===== config.mk =====
export PLATFORM = ihp-sg13g2
export DESIGN_NAME = rat_io_hub
export DESIGN_NICKNAME = d
export VERILOG_FILES = /design/src/rtl/rat_io_hub.sv
export SDC_FILE = /design/constraint.sdc
export NUM_CORES = 1
export LEC_CHECK = 0
export BUFFER_PORTS_ARGS = -buffer_cell sg13g2_buf_2
export CAP_MARGIN = 40
export CORE_MARGIN = 25
export CORE_UTILIZATION = 30
export DETAILED_ROUTE_END_ITERATION = 12
export GPL_ROUTABILITY_DRIVEN = 0
export SLEW_MARGIN = 25
export SYNTH_ARGS = -nofsm -noshare
export SYNTH_HDL_FRONTEND = slang
export SYNTH_SLANG_ARGS = --single-unit

===== constraint.sdc =====
create_clock -name CLK -period 1.1 [get_ports CLK]
set_input_delay 0.11 -clock CLK [delete_from_list [all_inputs] [get_ports CLK]]
set_output_delay 0.11 -clock CLK [all_outputs]
set_load 0.02 [all_outputs]

===== src/rtl/rat_io_hub.sv =====
`default_nettype none
// +--------------------------------------------------------------------------+
// | Module   : rat_io_hub                                                    |
// | Purpose  : RAT CPU port-mapped I/O fabric: input mux, registered outputs |
// |            and pending/mask/ack interrupt controller.                    |
// |            Macro RAT_IO_READBACK_EN adds readback of output registers.   |
// | Revision : 1.0  initial release                                          |
// +--------------------------------------------------------------------------+
module rat_io_hub #(
    parameter int         N_IN     = 4,
    parameter int         N_OUT    = 4,
    parameter int         N_IRQ    = 4,
    parameter logic [7:0] IN_BASE  = 8'h20,
    parameter logic [7:0] OUT_BASE = 8'h40,
    parameter logic [7:0] IRQ_BASE = 8'hF0
) (
    input  logic               CLK,
    input  logic               RESET,
    input  logic [7:0]         PORT_ID,
    input  logic [7:0]         OUT_PORT,
    input  logic               IO_STRB,
    output logic [7:0]         IN_PORT,
    input  logic [8*N_IN-1:0]  IN_DATA,
    output logic [8*N_OUT-1:0] OUT_DATA,
    output logic [N_OUT-1:0]   OUT_WE,
    input  logic [N_IRQ-1:0]   IRQ_IN,
    output logic               INTERRUPT
);

    localparam int c_in_lo  = int'(IN_BASE);
    localparam int c_in_hi  = c_in_lo + N_IN;
    localparam int c_out_lo = int'(OUT_BASE);
    localparam int c_out_hi = c_out_lo + N_OUT;
    localparam int c_irq_lo = int'(IRQ_BASE);
    localparam int c_irq_hi = c_irq_lo + 3;

    // Upper bounds are exclusive, so a range may end exactly at 8'hFF.
    localparam bit c_cfg_bad =
        (N_IN < 1) || (N_IN > 16) || (N_OUT < 1) || (N_OUT > 16) ||
        (N_IRQ < 1) || (N_IRQ > 8) ||
        (c_in_hi > 256) || (c_out_hi > 256) || (c_irq_hi > 256) ||
        ((c_in_lo < c_out_hi) && (c_out_lo < c_in_hi)) ||
        ((c_in_lo < c_irq_hi) && (c_irq_lo < c_in_hi)) ||
        ((c_out_lo < c_irq_hi) && (c_irq_lo < c_out_hi));

    if (c_cfg_bad) begin : g_cfg_err
        $error("rat_io_hub: port ranges overlap or exceed 8'hFF, or channel count out of range");
    end

    logic                r_strb_q;
    logic [7:0]          r_out_ch [N_OUT];
    logic [N_OUT-1:0]    r_out_we;
    logic [N_IRQ-1:0]    r_sync1;
    logic [N_IRQ-1:0]    r_sync2;
    logic [N_IRQ-1:0]    r_hist;
    logic [N_IRQ-1:0]    r_pending;
    logic [N_IRQ-1:0]    r_mask;
    logic                r_int;

    logic                w_commit;
    logic [N_OUT-1:0]    w_out_sel;
    logic                w_mask_wr;
    logic [N_IRQ-1:0]    w_ack_clr;
    logic [N_IRQ-1:0]    w_rise;
    logic [7:0]          w_rd_data;
    logic                w_rd_hit;

    // A strobe level spanning many fast clocks produces a single commit.
    always_comb begin
        w_commit  = IO_STRB & ~r_strb_q;
        w_out_sel = '0;
        for (int j = 0; j < N_OUT; j++) begin
            w_out_sel[j] = w_commit && (PORT_ID == OUT_BASE + 8'(j));
        end
        w_mask_wr = w_commit && (PORT_ID == IRQ_BASE + 8'd1);
        w_ack_clr = (w_commit && (PORT_ID == IRQ_BASE + 8'd2)) ? OUT_PORT[N_IRQ-1:0] : '0;
        w_rise    = r_sync2 & ~r_hist;
    end

    always_ff @(posedge CLK) begin
        if (RESET) begin
            r_strb_q  <= 1'b0;
            r_out_we  <= '0;
            r_sync1   <= '0;
            r_sync2   <= '0;
            r_hist    <= '0;
            r_pending <= '0;
            r_mask    <= '0;
            r_int     <= 1'b0;
            for (int j = 0; j < N_OUT; j++) begin
                r_out_ch[j] <= 8'h00;
            end
        end else begin
            r_strb_q <= IO_STRB;
            r_out_we <= w_out_sel;
            for (int j = 0; j < N_OUT; j++) begin
                if (w_out_sel[j]) begin
                    r_out_ch[j] <= OUT_PORT;
                end
            end
            if (w_mask_wr) begin
                r_mask <= OUT_PORT[N_IRQ-1:0];
            end
            r_sync1   <= IRQ_IN;
            r_sync2   <= r_sync1;
            r_hist    <= r_sync2;
            // New edge is OR-ed after the clear so a coincident set survives the ack.
            r_pending <= (r_pending & ~w_ack_clr) | w_rise;
            r_int     <= |(r_pending & r_mask);
        end
    end

    always_comb begin
        w_rd_data = 8'h00;
        w_rd_hit  = 1'b0;
        for (int i = 0; i < N_IN; i++) begin
            if (!w_rd_hit && (PORT_ID == IN_BASE + 8'(i))) begin
                w_rd_data = IN_DATA[8*i +: 8];
                w_rd_hit  = 1'b1;
            end
        end
        if (!w_rd_hit && (PORT_ID == IRQ_BASE)) begin
            w_rd_data = 8'(r_pending);
            w_rd_hit  = 1'b1;
        end else if (!w_rd_hit && (PORT_ID == IRQ_BASE + 8'd1)) begin
            w_rd_data = 8'(r_mask);
            w_rd_hit  = 1'b1;
        end
`ifdef RAT_IO_READBACK_EN
        for (int j = 0; j < N_OUT; j++) begin
            if (!w_rd_hit && (PORT_ID == OUT_BASE + 8'(j))) begin
                w_rd_data = r_out_ch[j];
                w_rd_hit  = 1'b1;
            end
        end
`endif
    end

    for (genvar j = 0; j < N_OUT; j++) begin : g_out_pack
        assign OUT_DATA[8*j +: 8] = r_out_ch[j];
    end

    assign OUT_WE    = r_out_we;
    assign INTERRUPT = r_int;
    assign IN_PORT   = w_rd_data;

endmodule
`default_nettype wire


# == Word-level counts from Yosys, hierarchy flattened ==
# Memories as Yosys holds them, arrays and structs flattened.
# Cells that the tools add are included.
# op_classes
eq_ne,11
n_mux,29
bitwise,12
n_reduce_logical,16
# ops
cell,count
$mux 8,10
$eq 8x6->1 const B,4
$eq 8x7->1 const B,4
$eq 8x8->1 const B,3
$mux 1,18
$and 4x4->4,3
$logic_and 1x1->1,11
$not 4->4,2
$logic_not 1->1,4
$mux 4,1
$or 1x1->1,4
$or 4x4->4,1
$reduce_or 4->1,1
$and 1x1->1,1
$not 1->1,1
# word_totals
register_bits,26
ramBits,32
in_bits,55
output_inout_bits,45
mem_count,1
# memory_table
memory,words,word_bits,read_ports,rd_clocked_by_memory_dff,write_ports,line,rtl
r_out_ch,4,8,4,0,4,51,logic [7:0] r_out_ch [N_OUT];

# == Depth between registers and ports, before layout ==
# Gate-level depths: netlist of the first run.
# depth
word_depth,15
ltp_mapped,7
ltp_nobuf,4

# == Worst setup path after synthesis of the first run ==
# No wires, ideal clock.
# synth_path
path_type,input to register
start,in PORT_ID[5]
end,reg r_mask[2]
setup_time_ps,124
t_arrival_ps,856
required_time_ps,976
path_slack_ps,119
stages,5
n_path_buf,1
path_cell_list,and4_1 buf_8 nand4_1 mux2_1 nor2b_1
# synth_between
elab_chain_cells,2
# synth_rtl
item,line,rtl
start: declaration,19,"input logic [7:0] PORT_ID,"
$eq 8x8->1,75,w_mask_wr = w_commit && (PORT_ID == IRQ_BASE + 8'd1);
$logic_and 1x1->1,75,
end signal: assignment,102,r_mask <= OUT_PORT[N_IRQ-1:0];
end: declaration,57,logic [N_IRQ-1:0] r_mask;
# Every way passes these cells.
# A chain may end at the register's enable or synchronous reset.

# == Final worst setup path of the first run ==
# layout_path
start,reg r_mask[0]
end,out IN_PORT[0]
# layout_between
elab_chain_cells,2
# layout_rtl
item,line,rtl
$mux 8,125,end else if (!w_rd_hit && (PORT_ID == IRQ_BASE + 8'd1)) begin
$mux 8,122,if (!w_rd_hit && (PORT_ID == IRQ_BASE)) begin
end: declaration,22,"output logic [7:0] IN_PORT,"
# Every way passes these cells.

==> results of run 1 <==
-- synthesized netlist by cell type (2+ instances only) --
cell,n,area share (%)
mux4_1,5,3.8
a21oi_1,5,0.91
a21o_1,4,1.0
buf_1,7,1.0
nand3_1,42,7.6
nor3_2,2,0.65
and2_1,9,1.6
a22oi_1,8,1.7
mux2_1,7,2.5
and4_1,2,0.58
dfrbpq_1,58,57
nand3b_1,2,0.51
nand2b_1,8,1.4
nor2b_1,22,4.0
buf_2,11,2.0
o21ai_1,39,7.1
or2_1,3,0.54
and3_1,2,0.51
inv_1,34,3.7
-- critical path: stages (launching register included) --
cell and delay, ns:
dfrbpq_2 0.19, and2_1 0.07, o21ai_1 0.08, nand3_1 0.14, buf_2 0.13
-- cell families after synthesis --
group	count (synthesis)	share of synthesized area [%]
simple gates	98	18.9
flops	58	56.7
mux	12	6.34
other cells	1	0.145
buf+inv	53	7.17
compound gates	56	10.7
-- report_power, final --
part	total, W	internal [W]	switching, W
combinational	0.000286	0.000150	0.000136
clock	0.00172	0.00111	0.000609
sequential	0.00289	0.00288	0.00000743
total	0.00489	0.00414	0.000752
-- metal layers --
layer	vias up	wire (um)	part of all wire (%)	track usage, %
Metal3	56	4640	37	7.11
Metal1	1346	-	-	-
Metal2	1102	7450	60	14.7
Metal5	-	0	0	0
Metal4	0	306	2.5	0
-- sequential cells by signal, indices dropped and copies added, names as in the netlist --
name       flops
r_strb_q       1
OUT_WE         4
INTERRUPT      1
r_sync2        4
r_pending      4
r_hist         4
r_out_ch      32
r_mask         4
r_sync1        4
-- cell type report --
cell class | instances | area (um^2)
inverter | 34 | 185
clock buffer | 17 | 392
multi-input combinational | 166 | 1810
clock inverter | 6 | 32.7
sequential | 58 | 2840
fill | 977 | 8930
timing repair buffer | 144 | 1430
tie | 58 | 421
-- through the flow --
stage	cells	hold WS (ns)	utilization (%)
2_1_floorplan	335	0.200	-
3_3_place_gp	443	0.248	40.1
3_5_place_dp	443	0.250	40.1
4_1_cts	475	0.00150	43.6
5_1_grt	483	0.128	44.3
6_report	483	0.140	44.3
-- timing repair --
| action | CTS | global route |
|---|---|---|
| hold endpoints to repair | 21 | 5 |
| hold buffers | 9 | 4 |
| setup buffers | 0 | 4 |
| pin swaps | 1 | 4 |
| setup endpoints to repair | 1 | 25 |
| resized for setup | 0 | 5 |
-- worst max path at each step --
| stage | from | end | slack (ns) | cells after the start |
|---|---|---|---|---|
| 2_1_floorplan | PORT_ID[5] | r_mask[2]$_SDFFE_PP0P_ | 0.12 | 5 |
| 3_3_place_gp | PORT_ID[7] | r_out_ch[1][5]$_SDFFCE_PN0P_ | 0.07 | 7 |
| 3_5_place_dp | PORT_ID[1] | r_out_ch[2][2]$_SDFFCE_PN0P_ | 0.02 | 6 |
| 4_1_cts | r_mask[0]$_SDFFE_PP0P_ | IN_PORT[0] | 0.003 | 4 |
| 5_1_grt | r_mask[0]$_SDFFE_PP0P_ | IN_PORT[0] | -0.05 | 4 |
| 6_report | r_mask[0]$_SDFFE_PP0P_ | IN_PORT[0] | 0.05 | 4 |
==> results.sh, run 1 <==
export IMPL_status="finished with violations"
export IMPL_violations="fanout limit"
export IMPL_dr_total_vias=2504
export IMPL_pin_count=100
export IMPL_cts_buffers=17
export IMPL_ir_drop_uv=7080
export IMPL_final_hold_violation_count=0
export IMPL_wl_per_cell_um=25.7
export IMPL_die_x_um=179
export IMPL_setup_ws_ns=0.0467
export IMPL_grt_max_degree=17
export IMPL_grt_overflow=0
export IMPL_r2r_start="r_strb_q$_SDFF_PP0_"
export IMPL_start_kind="flip-flop"
export IMPL_root_buffer="buf_4"
export IMPL_relSlewSlack_pct=92.3
export IMPL_drc=0
export IMPL_synth_warnings=1
export IMPL_drive_gt1_share_pct=28.2
export IMPL_drt_iter0_drc=121
export IMPL_p_leak_nw=598
export IMPL_vias_per_cell=5.18
export IMPL_hold_path_class="input pin to flip-flop"
export IMPL_crit_arrival_ns=0.94
export IMPL_die_h_um=179
export IMPL_postRouteAntennaNets=0
export IMPL_clock_skew_ns=0.00506
export IMPL_holdPathStages=5
export IMPL_dp_slack_ns=0.0248
export IMPL_dr_pass1_iters=4
export IMPL_grt_pass1_wl_um=18100
export IMPL_tightest_slew_ns=0.192
export IMPL_synth_seq_cells=58
export IMPL_grtUsageTotal_pct=5.23
export IMPL_synth_cell_types=27
export IMPL_synthCells=278
export IMPL_r2r_end="r_out_ch[2][6]$_SDFFCE_PN0P_"
export IMPL_core_mm2=0.0160
export IMPL_worst_path_max_fanout=3
export IMPL_clkLatencyLatePin_ns=0.33
export IMPL_dpl_hpwl_um=10100
export IMPL_crit_type="flip-flop to output pin"
export IMPL_finalPower_w=0.00489
export IMPL_fin_area_mm2=0.00712
export IMPL_drv_cap=0
export IMPL_syn_mean_instance_area_um2=18.0
export IMPL_htreeDepth=4
export IMPL_tap_cells=0
export IMPL_setup_viol=0
export IMPL_layout_area_overhead_vs_synth_pct=42.1
export IMPL_die_area_mm2=0.0321
export IMPL_finalCritPeriodShare_pct=95.8
export IMPL_netlist_area_mm2=0.00501
export IMPL_max_freq_mhz=949
export IMPL_end_kind="output pin"
export IMPL_finalWirelength_um=12400
export IMPL_path_clk_slew_ns=0.03
export IMPL_rows=33
export IMPL_ff2ff_path_depth=6
export IMPL_clock_sinks=58
export IMPL_cts_tree="done"
export IMPL_placed_cell_area_mm2=0.00643
export IMPL_grt_pass1_vias=2503
export IMPL_start_util_pct=31.2
export IMPL_hold_end="r_out_ch[3][1]$_SDFFCE_PN0P_"
export IMPL_ys_flop_type="dfrbpq_1"
export IMPL_layout_common_cells="106 x buf_2, 58 x tiehi, 57 x dfrbpq_1, 42 x nand3_1, 40 x inv_1"
export IMPL_rsz0062_at_grt="true"
export IMPL_insertedDiodeCount=0
export IMPL_ys_seq_area_share_pct=56.7
export IMPL_r2r_setup_slack_ns=0.10
export IMPL_portBuffers=99
export IMPL_hold_path_startpoint="RESET"
export IMPL_min_period_ns=1.05
export IMPL_setup_tns_ns=0
export IMPL_p_per_area_mw_per_mm2=688
export IMPL_antenna_found_initial=0
export IMPL_clock_path_buffers=2
export IMPL_nNetsFinal=534
export IMPL_cp_required_ns=0.99
export IMPL_slew_violations=0
export IMPL_drv_fanout=1
export IMPL_final_common_cell="buf_2"
(Power assumes the default switching activity.)
==> run 2: changes to the inputs <==
CORE_ASPECT_RATIO = 1.75   (was default)
clock period = 1 ns   (was 1.1 ns; I/O delays follow)
==> run 2 against run 1 <==
  * The run ends with fanout limit, setup timing unresolved
  * Global-route usage up 0.51 points
  * Non-clock buffer count increased by 8
  * Sequential share of layout area decreased by 2.9 points
  * Register-to-register slack got worse by 0.11 ns
  * Critical path depth up 3
  * Core utilization grew 3.3 points
  * Clock-buffer cell count unchanged
  * Design area increased by 8.1%
==> results.sh, run 2 (same netlist as run 1, synthesis figures left out) <==
export IMPL_pin_count=100
export IMPL_die_area_mm2=0.0326
export IMPL_p_leak_nw=585
export IMPL_clock_skew_ns=0.0104
export IMPL_worst_path_max_fanout=6
export IMPL_drv_cap=0
export IMPL_largest_reg_flops=32
export IMPL_holdPathStages=3
export IMPL_rows=44
export IMPL_crit_slowest_cell="dfrbpq_1"
export IMPL_critPathMaxStageDelay_ns=0.17
export IMPL_final_cells=491
export IMPL_vias_per_cell=5.19
export IMPL_drv_fanout=1
export IMPL_tap_cells=0
export IMPL_die_x_um=148
export IMPL_htreeDepth=4
export IMPL_clkLatencyLatePin_ns=0.30
export IMPL_tightest_slew_ns=0.178
export IMPL_postRouteAntennaNets=0
export IMPL_layout_common_cells="109 x buf_2, 58 x tiehi, 55 x dfrbpq_1, 42 x nand3_1, 40 x inv_1"
export IMPL_end_kind="flip-flop"
export IMPL_relSlewSlack_pct=92.9
export IMPL_clock_sinks=58
export IMPL_dpl_hpwl_um=10800
export IMPL_crit_arrival_ns=1.17
export IMPL_max_freq_mhz=990
export IMPL_finalWirelength_um=13600
export IMPL_wl_per_cell_um=27.6
export IMPL_antenna_found_initial=0
export IMPL_slew_violations=0
export IMPL_drc=0
export IMPL_finalPower_w=0.00680
export IMPL_nNetsFinal=542
export IMPL_cts_tree="done"
export IMPL_insertedDiodeCount=0
export IMPL_cp_required_ns=1.16
export IMPL_wl_metal2_um=8110
export IMPL_grt_max_degree=17
export IMPL_root_buffer="buf_8"
export IMPL_die_h_um=221
export IMPL_r2r_setup_slack_ns=-0.01
export IMPL_grt_pass1_vias=2566
export IMPL_nFillCells=948
export IMPL_drt_iter0_drc=175
export IMPL_start_kind="flip-flop"
export IMPL_start_util_pct=31.1
export IMPL_hold_end="r_out_ch[2][6]$_SDFFCE_PN0P_"
export IMPL_p_per_area_mw_per_mm2=884
export IMPL_path_clk_slew_ns=0.03
export IMPL_min_period_ns=1.01
export IMPL_final_hold_violation_count=0
export IMPL_setup_viol=1
export IMPL_dr_pass1_iters=4
export IMPL_crit_chain="nand2b_2 > nor4_2 > buf_2 > buf_8 > buf_8 > nand3_1 > o21ai_1"
export IMPL_hold_path_startpoint="OUT_PORT[6]"
export IMPL_portBuffers=99
export IMPL_largest_register="r_out_ch"
export IMPL_r2r_start="r_strb_q$_SDFF_PP0_"
export IMPL_setup_ws_ns=-0.0106
export IMPL_r2r_end="r_out_ch[1][3]$_SDFFCE_PN0P_"
export IMPL_finalCritPeriodShare_pct=101
export IMPL_wl_metal3_um=5050
export IMPL_route_metal4_wl_um=401
export IMPL_grtUsageTotal_pct=5.74
export IMPL_clock_path_buffers=2
export IMPL_cts_buffers=17
export IMPL_utilization_pct=47.7
export IMPL_core_mm2=0.0161
export IMPL_dp_cells=453
export IMPL_dp_slack_ns=-0.255
export IMPL_violations="fanout limit, setup timing"
export IMPL_hold_path_class="input pin to flip-flop"
export IMPL_ff2ff_path_depth=7
export IMPL_crit_buf_inv=3
export IMPL_crit_top_cell="buf_8"
export IMPL_grt_pass1_wl_um=19400
export IMPL_drive_gt1_share_pct=31.8
export IMPL_dr_total_vias=2549
export IMPL_layout_area_overhead_vs_synth_pct=53.6
export IMPL_final_common_cell="buf_2"
export IMPL_rsz0062_at_grt="true"
export IMPL_crit_type="flip-flop to flip-flop"
export IMPL_ir_drop_uv=10300
export IMPL_status="finished with violations"
export IMPL_grt_overflow=0
export IMPL_cp_top_family="simple AND/OR/NAND/NOR gates"
-- run 2: per-layer routing --
| metal | up-vias | global-route usage (%) | part of all wire [%] |
|---|---|---|---|
| Metal1 | 1364 | - | - |
| Metal2 | 1118 | 16.3 | 60 |
| Metal3 | 67 | 7.43 | 37 |
| Metal4 | 0 | 0.339 | 3.0 |
| Metal5 | - | 0 | 0 |
-- run 2: repair_timing --
item                       in CTS  in global routing
hold buffers                    5                  0
gates cloned                    0                  0
hold endpoints to repair        5                  0
setup endpoints to repair      30                 40
setup buffers                   5                  5
pin swaps                       7                 11
resized for setup              12                 25
-- run 2: layout make-up --
type / count / area (um^2) / share of cell area [%]
Clock inverter: 6 / 32.7 / 0.425
Multi-Input combinational cell: 166 / 1830 / 23.8
Clock buffer: 17 / 749 / 9.75
Timing Repair Buffer: 152 / 1620 / 21.1
Tie cell: 58 / 421 / 5.47
Inverter: 34 / 185 / 2.41
Sequential cell: 58 / 2850 / 37.0
-- run 2: worst register-to-register path, stage by stage, from the launching register on --
cell,delay [ns]
dfrbpq_1,0.17
nand2b_2,0.11
nor4_2,0.14
buf_2,0.15
buf_8,0.11
buf_8,0.07
nand3_1,0.08
o21ai_1,0.06
-- run 2: how the worst max path moves through the flow --
stage | startpoint | endpoint | slack [ns] | cells past startpoint
6_report | r_strb_q$_SDFF_PP0_ | r_out_ch[1][3]$_SDFFCE_PN0P_ | -0.01 | 7
5_1_grt | r_mask[0]$_SDFFE_PP0P_ | IN_PORT[0] | -0.07 | 4
4_1_cts | r_pending[3]$_SDFF_PP0_ | IN_PORT[3] | -0.01 | 4
3_5_place_dp | PORT_ID[7] | r_out_ch[2][4]$_SDFFCE_PN0P_ | -0.25 | 8
3_3_place_gp | PORT_ID[7] | r_out_ch[1][7]$_SDFFCE_PN0P_ | -0.05 | 7
2_1_floorplan | PORT_ID[5] | r_mask[2]$_SDFFE_PP0P_ | 0.03 | 5
-- run 2: report_power, final --
| group | internal, W | switching, W |
|---|---|---|
| logic | 0.000165 | 0.000160 |
| clock network | 0.00241 | 0.000881 |
| registers | 0.00318 | 0.00000767 |
| total | 0.00575 | 0.00105 |
-- run 2: through the flow --
step / cell area [um^2] / setup TNS (ns) / hold WS [ns]
2_1_floorplan: 5420 / 0 / 0.190
3_3_place_gp: 6490 / -0.804 / 0.249
3_5_place_dp: 6500 / -2.74 / 0.249
4_1_cts: 7450 / -0.0199 / 0.00140
5_1_grt: 7690 / -0.975 / 0.00504
6_report: 7690 / -0.0106 / 0.0120
